## config.mk

```make
export PLATFORM = asap7
export DESIGN_NAME = stream_packer
export DESIGN_NICKNAME = d
export VERILOG_FILES = /design/src/rtl/stream_packer.sv
export SDC_FILE = /design/constraint.sdc
export NUM_CORES = 1
export LEC_CHECK = 0
export BUFFER_PORTS_ARGS = -buffer_cell BUFx4_ASAP7_75t_R
export CELL_PAD_IN_SITES_DETAIL_PLACEMENT = 1
export CELL_PAD_IN_SITES_GLOBAL_PLACEMENT = 1
export CORE_MARGIN = 1.2
export CORE_UTILIZATION = 50
export CORNER = TC
export DETAILED_ROUTE_END_ITERATION = 10
export PLACE_DENSITY_LB_ADDON = 0.2
export SETUP_SLACK_MARGIN = 20.0
export SYNTH_ARGS = -nofsm -noshare
export SYNTH_HDL_FRONTEND = slang
export SYNTH_SLANG_ARGS = --single-unit
export TNS_END_PERCENT = 1
```

## constraint.sdc

```tcl
# times in ps, capacitances in fF
create_clock -name clk -period 690 [get_ports clk]
set_input_delay 207 -clock clk [delete_from_list [all_inputs] [get_ports clk]]
set_output_delay 207 -clock clk [all_outputs]
set_load 1 [all_outputs]
```

## src/rtl/stream_packer.sv

```systemverilog
// Width-converting packer: gathers BEATS narrow beats (little-endian) into one wide word,
// with early close on in_last, an assembly register and an output register for full throughput.
module stream_packer #(
  parameter int DATA_WIDTH = 8,
  parameter int BEATS      = 4
) (
  input  logic                          clk,
  input  logic                          rst,
  input  logic [DATA_WIDTH-1:0]         in_data,
  input  logic                          in_valid,
  input  logic                          in_last,
  output logic                          in_ready,
  output logic [DATA_WIDTH*BEATS-1:0]   out_data,
  output logic [BEATS-1:0]              out_keep,
  output logic                          out_last,
  output logic                          out_valid,
  input  logic                          out_ready
);

  localparam int CW = (BEATS > 1) ? $clog2(BEATS) : 1;
  localparam int WW = DATA_WIDTH * BEATS;
  localparam logic [CW-1:0] LAST_SLOT = CW'(BEATS - 1);

  logic [WW-1:0]    asmData_q, asmData_d;
  logic [BEATS-1:0] asmKeep_q, asmKeep_d;
  logic             asmLast_q, asmLast_d;
  logic [CW-1:0]    cnt_q, cnt_d;
  logic             done_q, done_d;
  logic [WW-1:0]    outData_q, outData_d;
  logic [BEATS-1:0] outKeep_q, outKeep_d;
  logic             outLast_q, outLast_d;
  logic             outValid_q, outValid_d;

  logic             slotFree;
  logic             accept;
  logic             complete;
  logic             loadOut;
  logic [WW-1:0]    wordData;
  logic [BEATS-1:0] wordKeep;

  // in_ready depends only on the done register (plus reset), never on out_ready.
  assign in_ready  = rst && !done_q;
  assign out_data  = outData_q;
  assign out_keep  = outKeep_q;
  assign out_last  = outLast_q;
  assign out_valid = outValid_q;

  always_comb begin
    slotFree   = !outValid_q || out_ready;
    accept     = in_valid && in_ready;
    complete   = accept && ((cnt_q == LAST_SLOT) || in_last);
    wordData   = asmData_q;
    wordKeep   = asmKeep_q;
    loadOut    = 1'b0;
    asmData_d  = asmData_q;
    asmKeep_d  = asmKeep_q;
    asmLast_d  = asmLast_q;
    cnt_d      = cnt_q;
    done_d     = done_q;
    outData_d  = outData_q;
    outKeep_d  = outKeep_q;
    outLast_d  = outLast_q;
    outValid_d = outValid_q;

    for (int k = 0; k < BEATS; k++) begin
      if (cnt_q == CW'(k)) begin
        wordData[k*DATA_WIDTH +: DATA_WIDTH] = in_data;
        wordKeep[k] = 1'b1;
      end
    end

    // A held (done) word has priority; no beat can be accepted while done is set.
    if (done_q) begin
      if (slotFree) begin
        loadOut   = 1'b1;
        outData_d = asmData_q;
        outKeep_d = asmKeep_q;
        outLast_d = asmLast_q;
        asmData_d = '0;
        asmKeep_d = '0;
        asmLast_d = 1'b0;
        cnt_d     = '0;
        done_d    = 1'b0;
      end
    end else if (complete) begin
      if (slotFree) begin
        loadOut   = 1'b1;
        outData_d = wordData;
        outKeep_d = wordKeep;
        outLast_d = in_last;
        asmData_d = '0;
        asmKeep_d = '0;
        asmLast_d = 1'b0;
        cnt_d     = '0;
      end else begin
        asmData_d = wordData;
        asmKeep_d = wordKeep;
        asmLast_d = in_last;
        done_d    = 1'b1;
      end
    end else if (accept) begin
      asmData_d = wordData;
      asmKeep_d = wordKeep;
      cnt_d     = cnt_q + CW'(1);
    end

    if (loadOut) begin
      outValid_d = 1'b1;
    end else if (out_ready) begin
      outValid_d = 1'b0;
    end
  end

  always_ff @(posedge clk) begin
    if (!rst) begin
      asmData_q  <= '0;
      asmKeep_q  <= '0;
      asmLast_q  <= 1'b0;
      cnt_q      <= '0;
      done_q     <= 1'b0;
      outData_q  <= '0;
      outKeep_q  <= '0;
      outLast_q  <= 1'b0;
      outValid_q <= 1'b0;
    end else begin
      asmData_q  <= asmData_d;
      asmKeep_q  <= asmKeep_d;
      asmLast_q  <= asmLast_d;
      cnt_q      <= cnt_d;
      done_q     <= done_d;
      outData_q  <= outData_d;
      outKeep_q  <= outKeep_d;
      outLast_q  <= outLast_d;
      outValid_q <= outValid_d;
    end
  end

endmodule

```

## asap7_excerpts/config.mk

```make
# Some lines of asap7/config.mk
# A value set with ?= is a default, which the design's own settings replace.
export DONT_USE_CELLS          = *x1p*_ASAP7* *xp*_ASAP7*
export DONT_USE_CELLS          += SDF* ICG*
export MIN_ROUTING_LAYER       ?= M2
export MIN_CLK_ROUTING_LAYER   ?= M4
export MAX_ROUTING_LAYER       ?= M7
```

## asap7_excerpts/tech.lef

```lef
# Some lines of asap7/lef/asap7_tech_1x_201209.lef
LAYER M1
  TYPE ROUTING ;
  DIRECTION VERTICAL ;
  PITCH 0.036 ;
  WIDTH 0.018 ;
END M1
LAYER M2
  TYPE ROUTING ;
  DIRECTION HORIZONTAL ;
  WIDTH 0.018 ;
  PITCH 0.045 0.036 ;
END M2
LAYER M3
  TYPE ROUTING ;
  DIRECTION VERTICAL ;
  PITCH 0.036 ;
  WIDTH 0.018 ;
END M3
LAYER M4
  TYPE ROUTING ;
  DIRECTION HORIZONTAL ;
  PITCH 0.048 ;
  WIDTH 0.024 ;
END M4
LAYER M5
  TYPE ROUTING ;
  DIRECTION VERTICAL ;
  PITCH 0.048 ;
  WIDTH 0.024 ;
END M5
LAYER M6
  TYPE ROUTING ;
  DIRECTION HORIZONTAL ;
  PITCH 0.064 ;
  WIDTH 0.032 ;
END M6
LAYER M7
  TYPE ROUTING ;
  DIRECTION VERTICAL ;
  PITCH 0.064 ;
  WIDTH 0.032 ;
  TYPE ROUTING ;
  DIRECTION VERTICAL ;
END M7
# Some lines of asap7/lef/asap7sc7p5t_28_R_1x_220121a.lef
SITE asap7sc7p5t
  CLASS CORE ;
  SIZE 0.054 BY 0.270 ;
END asap7sc7p5t
```

## asap7_excerpts/setRC.tcl

```tcl
# Some lines of asap7/setRC.tcl
# Resistance in kohm and capacitance in fF, per um of wire. Final timing uses extracted values instead.
set_layer_rc -layer M2 -resistance 4.62311E-02 -capacitance 1.84542E-01
set_layer_rc -layer M3 -resistance 3.63251E-02 -capacitance 1.53955E-01
set_layer_rc -layer M4 -resistance 2.03083E-02 -capacitance 1.89434E-01
set_layer_rc -layer M5 -resistance 1.93005E-02 -capacitance 1.71593E-01
set_layer_rc -layer M6 -resistance 1.18619E-02 -capacitance 1.76146E-01
set_layer_rc -layer M7 -resistance 1.25311E-02 -capacitance 1.47030E-01
set_wire_rc -signal -resistance 3.23151E-02 -capacitance 1.73323E-01
set_wire_rc -clock -resistance 5.13971E-02 -capacitance 1.44549E-01
```

## asap7_excerpts/cells.lib

```liberty
/* Excerpt of the cell library that the flow read, with its values unchanged. Cells: for some kinds
   of gate, the type with the most instances after synthesis of the first run. Some cells of the
   worst setup path after layout of the first run are included. Some of that path's arcs have their
   delay table, with only the index points near the path's slews and loads. All files have the units
   and conditions of the first. Other cells, attributes and tables are omitted. */
/* asap7/lib/NLDM/asap7sc7p5t_AO_RVT_TT_nldm_211120.lib.gz */
library (asap7sc7p5t_AO_RVT_TT_nldm_211120) {
  delay_model : table_lookup;
  capacitive_load_unit (1,ff);
  leakage_power_unit : "1pW";
  time_unit : "1ps";
  voltage_unit : "1V";
  nom_temperature : 25;
  nom_voltage : 0.7;
  operating_conditions (PVT_0P7V_25C) {
    process : 1;
    temperature : 25;
    voltage : 0.7;
  }
  cell (AO32x1_ASAP7_75t_R) {
    area : 0.11664;
    leakage_power () {
      value : 118.948;
    }
    pin (Y) {
      direction : output;
      function : "(A1 * A2 * A3) + (B1 * B2)";
    }
    pin (A1) {
      direction : input;
      capacitance : 0.502399;
    }
    pin (A2) {
      direction : input;
      capacitance : 0.416872;
    }
    pin (A3) {
      direction : input;
      capacitance : 0.465327;
    }
    pin (B1) {
      direction : input;
      capacitance : 0.443051;
    }
    pin (B2) {
      direction : input;
      capacitance : 0.401133;
    }
  }
}
/* asap7/lib/NLDM/asap7sc7p5t_INVBUF_RVT_TT_nldm_220122.lib.gz */
library (asap7sc7p5t_INVBUF_RVT_TT_nldm_211120) {
  lu_table_template (delay_template_7x7_x1) {
    variable_1 : input_net_transition;
    variable_2 : total_output_net_capacitance;
  }
  cell (BUFx4_ASAP7_75t_R) {
    area : 0.10206;
    pin (Y) {
      direction : output;
      function : "A";
      timing () {
        related_pin : "A";
        timing_sense : positive_unate;
        timing_type : combinational;
        cell_fall (delay_template_7x7_x1) {
          index_1 ("5, 10, 20, 40");
          index_2 ("2.88, 5.76, 11.52, 23.04, 46.08");
          values ( \
            "26.2343, 29.8807, 35.8191, 46.0612, 65.2762", \
            "27.8941, 31.5193, 37.4587, 47.7371, 66.9636", \
            "31.4725, 35.1102, 41.0524, 51.3385, 70.5737", \
            "38.9116, 42.5448, 48.4766, 58.6905, 77.8623" \
          );
        }
      }
    }
    pin (A) {
      direction : input;
      capacitance : 0.538751;
    }
  }
  cell (INVx1_ASAP7_75t_R) {
    area : 0.04374;
    leakage_power () {
      value : 51.1588;
    }
    pin (Y) {
      direction : output;
      function : "!A";
    }
    pin (A) {
      direction : input;
      capacitance : 0.619928;
    }
  }
}
/* asap7/lib/NLDM/asap7sc7p5t_OA_RVT_TT_nldm_211120.lib.gz */
library (asap7sc7p5t_OA_RVT_TT_nldm_211120) {
  cell (OA211x2_ASAP7_75t_R) {
    area : 0.11664;
    leakage_power () {
      value : 158.446;
    }
    pin (Y) {
      direction : output;
      function : "(A1 * B * C) + (A2 * B * C)";
    }
    pin (A1) {
      direction : input;
      capacitance : 0.488092;
    }
    pin (A2) {
      direction : input;
      capacitance : 0.516908;
    }
    pin (B) {
      direction : input;
      capacitance : 0.393812;
    }
    pin (C) {
      direction : input;
      capacitance : 0.404454;
    }
  }
}
/* asap7/lib/NLDM/asap7sc7p5t_SEQ_RVT_TT_nldm_220123.lib */
library (asap7sc7p5t_SEQ_RVT_TT_nldm_220123) {
  cell (DFFHQNx1_ASAP7_75t_R) {
    area : 0.2916;
    leakage_power () {
      value : 229.737;
    }
    pin (QN) {
      direction : output;
      function : "IQN";
    }
    pin (CLK) {
      direction : input;
      capacitance : 0.474736;
    }
    pin (D) {
      direction : input;
      capacitance : 0.558822;
    }
    ff (IQN,IQNN) {
      clocked_on : "CLK";
      next_state : "!D";
    }
  }
}
/* asap7/lib/NLDM/asap7sc7p5t_SIMPLE_RVT_TT_nldm_211120.lib.gz */
library (asap7sc7p5t_SIMPLE_RVT_TT_nldm_211120) {
  lu_table_template (delay_template_7x7_x1) {
    variable_1 : input_net_transition;
    variable_2 : total_output_net_capacitance;
  }
  cell (AND2x2_ASAP7_75t_R) {
    area : 0.08748;
    pin (Y) {
      direction : output;
      function : "(A * B)";
      timing () {
        related_pin : "B";
        timing_sense : positive_unate;
        timing_type : combinational;
        cell_fall (delay_template_7x7_x1) {
          index_1 ("40, 80");
          index_2 ("1.44, 2.88, 5.76");
          values ( \
            "30.8326, 34.0313, 39.3245", \
            "39.9316, 43.3393, 48.9381" \
          );
        }
      }
    }
    pin (A) {
      direction : input;
      capacitance : 0.483326;
    }
    pin (B) {
      direction : input;
      capacitance : 0.526322;
    }
  }
}
```

# --- Word-level counts from Yosys, hierarchy flattened ---
# Cells that the tools add are included.
classes:
  mux: 46
  n_addsub: 1
  n_reduce_logical: 14
  eq_ne: 4
op_table:
  columns: ["op", "count"]
  rows:
  - ["$mux W32", 9]
  - ["$mux W4", 9]
  - ["$mux W8", 4]
  - ["$mux W1", 20]
  - ["$mux W2", 4]
  - ["$reduce_and A2 Y1", 3]
  - ["$eq A2 B2 Y1 const B", 2]
  - ["$reduce_bool A2 Y1", 2]
  - ["$logic_and A1 B1 Y1", 3]
  - ["$reduce_bool A3 Y1", 1]
  - ["$add A2 B1 Y2 const B", 1]
  - ["$eq A2 B1 Y1 const B", 1]
  - ["$logic_not A1 Y1", 2]
  - ["$logic_not A2 Y1", 1]
  - ["$logic_or A1 B1 Y1", 2]
  - ["$ne A2 B1 Y1 const B", 1]
totals:
  reg_bits: 78
  elab_cells: 74
  in_bits: 13
  out_inout_bits: 39

# --- Longest topological paths before layout ---
# Gate-level depths: netlist of the first run.
depth:
  word_depth: 7
  depth_mapped: 7
  depth_no_buf: 4

# --- Worst setup path before layout of the first run ---
# No wires, ideal clock.
synth_path:
  kind: "input-to-output"
  startpoint: "in rst"
  endpoint: "out in_ready"
  required_ps: 483.0
  path_buffers: 3
  slack_ps: 178.2
  arrival_ps: 304.8
  stages: 4
  path_cell_list: "BUFx6f > BUFx2 > BUFx2 > AND2x2"
synth_between:
  elab_chain_cells: 1
synth_lines:
  columns: ["item", "line", "rtl"]
  rows:
  - ["from (decl)", "8", "input logic rst,"]
  - ["$logic_and A1 B1 Y1", "42", "assign in_ready = rst && !done_q;"]
  - ["to (decl)", "12", "output logic in_ready,"]
# Every way passes these cells.

# --- Worst setup path in the final report of the first run ---
# Same ends and word-level chain as after synthesis.

# --- The excerpt's cells in the synthesized netlist of the first run ---
synth_cells_by_type:
  columns: ["lib_cell", "count", "total_area_um2"]
  rows:
  - ["INVx1", 84, 3.674]
  - ["DFFHQNx1", 78, 22.745]
  - ["AO32x1", 39, 4.549]
  - ["OA211x2", 30, 3.499]
  - ["AND2x2", 8, 0.700]
  - ["types not in the excerpt (22)", 166, 20.048]
  - ["total", 405, 55.214]

# --- Slew, load and delay along the final worst setup path of the first run ---
# Extracted parasitics: loads include the wires, and delays are computed at the effective capacitance, not at the whole load.
layout_path_start:
  kind: "input-to-output"
  port_arrival_ps: 207.0
layout_arcs:
  columns: ["lib_cell", "arc", "edge_in_out", "input_wire_delay_ps", "input_transition_ps", "fanout", "output_load_fF", "cell_delay_ps", "out_arrival_ps"]
  rows:
  - ["BUFx4", "A to Y", "fall to fall", 0.1, 0.3, 38, 23.87, 41.7, 248.8]
  - ["AND2x2", "B to Y", "fall to fall", 0.7, 53.2, 1, 0.58, 31.9, 281.4]
  - ["BUFx4", "A to Y", "fall to fall", 0.0, 11.0, 1, 1.16, 26.1, 307.5]
layout_path_end:
  arrival_ps: 307.6
  required_ps: 483.0
  slack_ps: 175.4

==> results of run 1 <==
cell usage after synthesis, drive strengths merged (2+ instances only):
master / number
OAI22: 16
OR2: 2
DFFHQN: 78
AOI221: 21
OA21: 26
BUF: 33
OA211: 30
INV: 86
OA222: 8
AND3: 9
NAND2: 30
AO32: 39
NOR2: 3
AND2: 8
AOI211: 2
OAI21: 3
AO21: 10
worst reg2reg max path, stage by stage (launching register included):
cell and delay (ps):
DFFHQNx1 109, NOR2x2 68, OAI21x1 40, AO21x2 90, OA211x2 59
metrics by stage:
stage / worst slack, ps / cells / total power (W) / instance area (sq um)
detailed placement: 174.1 / 500 / 0.0001846 / 59.27
CTS: 174.1 / 511 / 0.0002356 / 60.07
floorplan: 178.2 / 405 / 0.0001746 / 55.21
finish: 175.4 / 511 / 0.0002346 / 60.07
global route: 170.8 / 511 / 0.0002409 / 60.07
global placement: 174.4 / 500 / 0.0001841 / 59.27
cells by family (layout without fill, tap and decap cells):
group           after synthesis  in the layout
compound gates              155            155
buf+inv                     119            149
flops                        78             78
simple gates                 53             53
power by group:
part | switching [W] | total (W) | internal [W]
registers | 0.00000341 | 0.000143 | 0.000139
clock network | 0.0000402 | 0.0000562 | 0.0000160
logic | 0.0000187 | 0.0000358 | 0.0000171
routing by layer:
metal  global-route usage, %  up-vias
M1                         -     1511
M2                     20.05     2144
M3                     15.92      199
M4                     2.898       40
M5                     2.714        0
M6                         0        0
M7                         0        -
flip-flops by register name, summed over array words and instances (netlist names):
| register | cells |
|---|---|
| out_last | 1 |
| out_data | 32 |
| asmKeep_q | 4 |
| asmData_q | 32 |
| out_keep | 4 |
| out_valid | 1 |
| cnt_q | 2 |
| done_q | 1 |
| asmLast_q | 1 |
final timing paths:
path / to / start / depth (start not counted)
worst max-delay path: in_ready / rst / 3
worst min-delay path: out_data[3] / out_data[3] / 1
worst min register to register: out_data[3] / out_data[3] / 1
worst max register to register: out_data[20] / cnt_q[0] / 4
layout make-up:
class / instances / area, sq um / share of cell area [%]
Multi-Input combinational cell: 208 / 25.19 / 41.94
Sequential cell: 78 / 22.74 / 37.86
Clock buffer: 11 / 0.8019 / 1.335
Timing Repair Buffer: 52 / 5.293 / 8.811
Tap cell: 76 / 2.216 / 3.689
Inverter: 86 / 3.820 / 6.359
==> impl_results.md, run 1 <==
- Final core occ: 56.18%
- Ys async rst share: 0%
- HPWL after DPL: 815.4 um
- Worst VDD drop: 1.330 mV
- Netlist cell types: 27
- Largest net degree at the start of global routing: 49
- Post-route ant nets: 0
- First-pass GRT wire length: 1805 um
- Flop2flop setup slack: 310 ps
- Avg Cell Area, Syn: 0.1363 sq um
- First-pass DRT Iterations: 4
- Final count of pins violating max slew: 0
- Yosys reg bits: 78
- Static Leak: 54.19 nW
- CTS buffer count: 9
- Fillers: 729
- WP data required: 483 ps
- # rows: 38
- Final setup vio count: 0
- Adder-cell share of the synthesized area: 0%
- Ordered cell list for the critical path: BUFx4 > AND2x2 > BUFx4
- Routed length on M3: 542 um
- Commonest non-fill, non-tap cell in the layout: INVx1
- Layout overhead on the synthesized area: 8.794%
- Post-CTS setup buffers: 0
- Top cell by count, worst path: BUFx4
- GPL Wtd Cong: 0.5704
- Synth Cell Area: 55.21 sq um
- WL final: 1139 um
- Root Buffer Master: BUFx2
- I/O Buffers: 51
- Unrepaired setup endpoints after global routing: no
- Pwr/cell area: 3905 mW/mm^2
- Highest Signal Layer: M5
- Worst-margin pin slew: 226.9 ps
- Wire length on M2: 469 um
- Xor/xnor share of the synthesized area: 0%
- Post-Syn Instances: 405
- # hold bufs at CTS: 0
- Register area share after synthesis: 41.19%
- Max Fclk: 1.943 GHz
- Initial core utilization: 51.64%
- Ports: 52
- Nets: 448
- Vias in the first global route: 3613
- CTS H-tree depth: 3
- Hold Vio Cnt, Final: 0
- Max clock buf depth: 2
- Tightest Hold Check Type: register to register
- Max FO, Critical Path: 38
- Startpoint Class: primary input
- DIE AREA: 166.6 sq um
- Clock Skew: 5.751 ps
- Area leader, netlist: DFFHQNx1
- Tcrit/Tclk final: 74.58%
- Largest cells by area after synthesis: DFFHQNx1, AO32x1, AOI221x1
- Simple-gate share of the synthesized area: 8.846%
- Total of max-cap violations: 0
- Fraction of layout cells with a size suffix above 1: 32.87%
- # resized after CTS: 0
- Reg clk slew, reported paths: 32 ps
- Critical Path Sink Type: primary output
- Vias per cell: 7.620
- Initial DRC Count: 112
- Total grt overflow: 0
- Worst slew margin: 29.10%
- Total Routing Usage GR: 8.478%
- Largest family of logic cells by synthesized area: compound AO/OA/AOI/OAI gates
- Die height: 12.91 um
- Synth warn: 1
- Most frequent cells in the layout: INVx1, DFFHQNx1, BUFx4
- Diode count: 0
- M4 Wirelength: 99 um
- Via count: 3894
- WS Path Type: primary input to primary output
- Status: finished, final reports clean
- Final worst path period need: 514.6 ps
- Post-synth top area share: 41.19%
- Syn Nets: 418
- Core outline area: 106.9 sq um
- CTS tree: built
- Fin Hold WS: 60.75 ps
- Sum Neg Setup Slack: 0 ps
- DRC: 0
- CP max stage cell: BUFx4
- Max stage delay on crit path: 42 ps
- Clock latency on the worst-skew pair: 65 ps
- Post-synthesis compound-gate area fraction: 36.78%
- Die X: 12.91 um
- Top Family by Delay on Critical Path: buffers and inverters
- CP Buf/Inv Count: 2
- Routed length per placed instance: 2.229 um
- CTS sink cnt: 78
- Top FF cell, synth: DFFHQNx1
- Worst EP arrival: 308 ps
Power figures use the tool's default switching activity.
==> inputs of run 2 (changes only) <==
- CORE_UTILIZATION: 50 -> 47
- clock period: 690 -> 520 ps (I/O delays scaled with it)
==> run 2 against run 1 <==
Against the previous run:
- non-clock buffer count is 3 higher
- cell count is 1.8% higher
- via count is 1.4% higher
- wire length is 2.9% higher
- sequential power is 33% higher
- critical path type unchanged
==> impl_results.md, run 2 (same netlist as run 1, synthesis figures left out) <==
- Total grt overflow: 0 (unchanged)
- Tightest Hold Check Type: register to register (unchanged)
- Routed length per placed instance: 2.254 um (was 2.229 um)
- Max FO, Critical Path: 38 (unchanged)
- Initial core utilization: 48.80% (was 51.64%)
- # hold bufs at CTS: 0 (unchanged)
- Total of max-cap violations: 0 (unchanged)
- Final core occ: 54.05% (was 56.18%)
- Commonest non-fill, non-tap cell in the layout: INVx1 (unchanged)
- Die height: 13.24 um (was 12.91 um)
- Reg clk slew, reported paths: 23 ps (was 32 ps)
- Final cell count without fillers: 520 (was 511)
- GR Util M3: 14.48% (was 15.92%)
- Ports: 52 (unchanged)
- Fillers: 787 (was 729)
- HPWL after DPL: 848.1 um (was 815.4 um)
- Max stage delay on crit path: 40 ps (was 42 ps)
- Critical Path Sink Type: primary output (unchanged)
- Tcrit/Tclk final: 79.36%
- Largest net degree at the start of global routing: 39 (was 49)
- Top Family by Delay on Critical Path: buffers and inverters (unchanged)
- Nets: 451 (was 448)
- Worst EP arrival: 257 ps (was 308 ps)
- Final worst path period need: 412.7 ps
- Worst slew margin: 38.20% (was 29.10%)
- Ordered cell list for the critical path: BUFx4 > AND2x2 > BUFx4 (unchanged)
- DIE AREA: 175.2 sq um (was 166.6 sq um)
- CP Buf/Inv Count: 2 (unchanged)
- Post-CTS setup buffers: 0 (unchanged)
- CTS H-tree depth: 3 (unchanged)
- Diode count: 0 (unchanged)
- Most crowded layer after global routing: M2 (unchanged)
- Status: finished, final reports clean (unchanged)
- Vias per cell: 7.590 (was 7.620)
- I/O Buffers: 51 (unchanged)
- Final setup vio count: 0 (unchanged)
- Initial DRC Count: 88 (was 112)
- Worst-margin pin slew: 197.8 ps (was 226.9 ps)
- GPL Wtd Cong: 0.5724 (was 0.5704)
- Cells after DPL: 505 (was 500)
- CTS tree: built (unchanged)
- Post-route ant nets: 0 (unchanged)
- Sum Neg Setup Slack: 0 ps (unchanged)
- M4 Usage GRT: 1.828% (was 2.898%)
- WP data required: 364 ps (was 483 ps)
- CP max stage cell: BUFx4 (unchanged)
- Fraction of layout cells with a size suffix above 1: 33.94% (was 32.87%)
- Pwr/cell area: 5669 mW/mm^2 (was 3905 mW/mm^2)
- First-pass GRT wire length: 1853 um (was 1805 um)
- CTS buffer count: 9 (unchanged)
- Core outline area: 113.2 sq um (was 106.9 sq um)
- Clock latency on the worst-skew pair: 64 ps (was 65 ps)
- Max clock buf depth: 2 (unchanged)
- CTS sink cnt: 78 (unchanged)
- Clock Skew: 4.116 ps (was 5.751 ps)
- Worst VDD drop: 2.415 mV (was 1.330 mV)
- Static Leak: 55.85 nW (was 54.19 nW)
- Fin Hold WS: 61.79 ps (was 60.75 ps)
- Layout overhead on the synthesized area: 10.77% (was 8.794%)
- Startpoint Class: primary input (unchanged)
- Unrepaired setup endpoints after global routing: no (unchanged)
- # resized after CTS: 0 (unchanged)
- Via count: 3947 (was 3894)
- # rows: 39 (was 38)
- Top cell by count, worst path: BUFx4 (unchanged)
- Final count of pins violating max slew: 0 (unchanged)
- WS Path Type: primary input to primary output (unchanged)
- Total Routing Usage GR: 8.145% (was 8.478%)
- WL final: 1172 um (was 1139 um)
- Vias in the first global route: 3647 (was 3613)
- M2 GRT Util: 20.69% (was 20.05%)
- Max Fclk: 2.423 GHz
- Root Buffer Master: BUFx4 (was BUFx2)
- Hold Vio Cnt, Final: 0 (unchanged)
- Die X: 13.24 um (was 12.91 um)
- First-pass DRT Iterations: 4 (unchanged)
- Most frequent cells in the layout: INVx1, DFFHQNx1, BUFx4 (unchanged)
- DRC: 0 (unchanged)
==> run 2: metrics by stage <==
stage	worst slack [ps]	power [W]	cell area, sq um
final	107.3	0.0003467	61.16
after CTS	106.1	0.0003477	61.16
after global placement	106.2	0.0002447	59.59
after global routing	103.3	0.0003555	61.16
after detailed placement	102.2	0.0002452	59.59
after floorplan	110.2	0.0002316	55.21
==> run 2: where the power goes <==
group / internal (W) / total, W / leakage (nW) / switching, W
registers: 0.000185 / 0.000190 / 17.3 / 0.00000471
logic: 0.0000229 / 0.0000477 / 36.7 / 0.0000248
clock network: 0.0000517 / 0.000109 / 1.86 / 0.0000575
==> run 2: final timing paths <==
check / start / to / slack [ps] / depth (start not counted)
hold / removal: out_data[25] / out_data[25] / 62 / 1
setup / recovery: rst / in_ready / 107 / 3
setup reg to reg: cnt_q[0] / out_data[12] / 145 / 4
hold reg to reg: out_data[25] / out_data[25] / 62 / 1
==> run 2: routing by layer <==
layer	share of wire [%]	wire length, um
M7	0	0
M6	0	0
M5	3.6	42
M4	7.8	91
M3	45	531
M2	43	506
==> run 2: cell type report <==
cell class | instances | area [sq um] | area share [%]
Multi-Input combinational cell | 208 | 25.19 | 41.19
Tap cell | 78 | 2.274 | 3.719
Timing Repair Buffer | 55 | 5.555 | 9.082
Clock buffer | 15 | 1.575 | 2.574
Inverter | 86 | 3.820 | 6.246
Sequential cell | 78 | 22.74 | 37.19
==> run 2: worst register-to-register path, delay by kind of cell (launching register included) <==
kind / cells / stage delay (ps)
simple gates: 1 / 70
flops: 1 / 108
compound gates: 3 / 186
==> inputs of run 3 (changes only) <==
- ABC_AREA: not set -> 1
- CORE_UTILIZATION: 47 -> 49
- clock period: 520 -> 415 ps (I/O delays scaled with it)
==> run 3 against run 2 <==
Against the previous run:
- final area rose by 49%
- worst hold slack improved by 7.0 ps
- non-clock buffer count up 14
- cell count increased by 54%
- global-route usage up 0.76 points
- power grew 49%
- first-iteration DRC count shrank 9.1%
- flip-flop and latch count stayed put
- clock power rose by 36%
- critical endpoint unchanged
==> impl_results.md, run 3 <==
- CTS sink cnt: 78 (unchanged)
- Routed length on M3: 903 um (was 531 um)
- Root Buffer Master: BUFx4 (unchanged)
- Max clock buf depth: 2 (unchanged)
- Nets: 712 (was 451)
- Reg2Reg Capture Point: out_data[20] (was out_data[12])
- Max Fclk: 2.709 GHz
- Clock Skew: 3.453 ps (was 4.116 ps)
- Layout overhead on the synthesized area: 6.203% (was 10.77%)
- GR Util M3: 19.04% (was 14.48%)
- Initial core utilization: 50.38% (was 48.80%)
- I/O Buffers: 51 (unchanged)
- CTS H-tree depth: 3 (unchanged)
- Routed length per placed instance: 2.156 um (was 2.254 um)
- Final count of pins violating max slew: 0 (unchanged)
- Worst EP arrival: 245 ps (was 257 ps)
- Top FF cell, synth: DFFHQNx1 (unchanged)
- Flop2flop setup slack: 89 ps (was 145 ps)
- Register area share after synthesis: 26.44% (was 41.19%)
- Post-Syn Instances: 675 (was 405)
- Netlist cell types: 24 (was 27)
- Total Routing Usage GR: 8.901% (was 8.145%)
- Sum Neg Setup Slack: 0 ps (unchanged)
- # rows: 48 (was 39)
- M4 Wirelength: 97 um (was 91 um)
- # resized after CTS: 0 (unchanged)
- Critical Path Sink Type: primary output (unchanged)
- Count leader, synth: OAI21x1 (was INVx1)
- # hold bufs at CTS: 0 (unchanged)
- Wire length on M2: 669 um (was 506 um)
- Avg Cell Area, Syn: 0.1274 sq um (was 0.1363 sq um)
- Worst r2r path cells: 7 (was 4)
- Largest cells by area after synthesis: DFFHQNx1, OAI21x1, NAND3x1 (was DFFHQNx1, AO32x1, AOI221x1)
- Most crowded layer after global routing: M2 (unchanged)
- Syn Nets: 688 (was 418)
- WL final: 1725 um (was 1172 um)
- WP data required: 291 ps (was 364 ps)
- Tcrit/Tclk final: 88.94%
- Die height: 15.65 um (was 13.24 um)
- Reg clk slew, reported paths: 24 ps (was 23 ps)
- DRC: 0 (unchanged)
- Most frequent cells in the layout: OAI21x1, DFFHQNx1, NAND2x1 (was INVx1, DFFHQNx1, BUFx4)
- Yosys reg bits: 78 (unchanged)
- Die X: 15.65 um (was 13.24 um)
- Hold Vio Cnt, Final: 0 (unchanged)
- Unrepaired setup endpoints after global routing: no (unchanged)
- Worst slew margin: 49.43% (was 38.20%)
- M2 GRT Util: 19.64% (was 20.69%)
- Final core occ: 53.50% (was 54.05%)
- Via count: 5563 (was 3947)
- DIE AREA: 244.9 sq um (was 175.2 sq um)
- Initial DRC Count: 80 (was 88)
- Tightest Hold Check Type: register to register (unchanged)
- Synth warn: 1 (unchanged)
- CTS tree: built (unchanged)
- Ports: 52 (unchanged)
- Pwr/cell area: 5638 mW/mm^2 (was 5669 mW/mm^2)
- First-pass DRT Iterations: 4 (unchanged)
- Most frequent cells after synthesis: OAI21x1, DFFHQNx1, NAND2x1 (was INVx1, DFFHQNx1, AO32x1)
- Core outline area: 170.8 sq um (was 113.2 sq um)
- Final worst path period need: 369.1 ps
- Diode count: 0 (unchanged)
- Total grt overflow: 0 (unchanged)
- Startpoint Class: register (was primary input)
- Static Leak: 87.19 nW (was 55.85 nW)
- HPWL after DPL: 1180 um (was 848.1 um)
- Total of max-cap violations: 0 (unchanged)
- CTS buffer count: 9 (unchanged)
- Max FO, Critical Path: 14 (was 38)
- GPL Wtd Cong: 0.5535 (was 0.5724)
- Area leader, netlist: DFFHQNx1 (unchanged)
- Fraction of layout cells with a size suffix above 1: 27.84% (was 33.94%)
- Worst VDD drop: 1.752 mV (was 2.415 mV)
- Post-route ant nets: 0 (unchanged)
- Commonest non-fill, non-tap cell in the layout: OAI21x1 (was INVx1)
- Ys async rst share: 0% (unchanged)
- Setup crit start: done_q (was rst)
- Post-CTS setup buffers: 0 (unchanged)
- WS Path Type: register to primary output (was primary input to primary output)
- RR Startpoint: cnt_q[0] (unchanged)
- Vias in the first global route: 5539 (was 3647)
- Clock latency on the worst-skew pair: 64 ps (about the same)
- Worst-margin pin slew: 161.8 ps (was 197.8 ps)
- Vias per cell: 6.954 (was 7.590)
- Synth Cell Area: 86.02 sq um (was 55.21 sq um)
- First-pass GRT wire length: 2785 um (was 1853 um)
- Post-synth top area share: 26.44% (was 41.19%)
- Worst Setup EP: in_ready (unchanged)
- Largest net degree at the start of global routing: 55 (was 39)
- Status: finished, final reports clean (unchanged)
- Final setup vio count: 0 (unchanged)
- M4 Usage GRT: 1.540% (was 1.828%)
==> run 3: worst max-delay path: stages (launching register included) <==
cell	delay, ps
DFFHQNx2	104
NAND2x2	35
INVx1	13
BUFx4	27
==> run 3: per-layer routing <==
| layer | part of all wire [%] | up-vias |
|---|---|---|
| M7 | 0 | - |
| M6 | 0 | 0 |
| M5 | 3.2 | 0 |
| M4 | 5.6 | 45 |
| M3 | 52 | 213 |
| M2 | 39 | 3126 |
| M1 | - | 2179 |
==> run 3: per-stage QoR <==
step,instance area (sq um),setup slack (ps),instances,total power [W],hold WS (ps)
6_report,91.36,45.88,800,0.0005151,68.82
5_1_grt,91.36,33.02,800,0.0005318,70.73
4_1_cts,91.36,42.22,800,0.0005177,69.23
3_5_place_dp,89.67,38.88,784,0.0003772,68.91
3_3_place_gp,89.67,45.21,784,0.0003755,68.72
2_1_floorplan,86.02,100.8,675,0.0003600,67.12
==> run 3: cell type report <==
type / count / area [sq um]
fillers: 1198 / 79.40
clock buffers: 14 / 1.545
inverters: 86 / 4.155
clock inverters: 2 / 0.1458
flip-flops and latches: 78 / 22.76
well taps: 96 / 2.799
repair buffers: 69 / 7.013
multi-input cells: 455 / 52.94
==> run 3: worst min-delay path by stage <==
stage                   end  cells past startpoint  slack [ps]    startpoint
2_1_floorplan  out_data[11]                      2          67  out_data[11]
3_3_place_gp   out_data[11]                      2          69  out_data[11]
3_5_place_dp   out_data[14]                      2          69  out_data[14]
4_1_cts        out_data[17]                      2          69  out_data[17]
5_1_grt        out_data[17]                      2          71  out_data[17]
6_report       out_data[17]                      2          69  out_data[17]
==> run 3: kinds of logic (layout without fill, tap and decap cells) <==
logic type      count (synthesis)  after routing  synth area share (%)
simple gates                  263            263                 35.97
compound gates                192            192                 25.58
buf+inv                       142            171                 12.02
flops                          78             78                 26.44
==> run 3: where the power goes <==
part | total (W) | switching (W) | internal, W
sequential | 0.000239 | 0.00000584 | 0.000233
combinational | 0.000128 | 0.0000751 | 0.0000527
clock | 0.000148 | 0.0000818 | 0.0000665
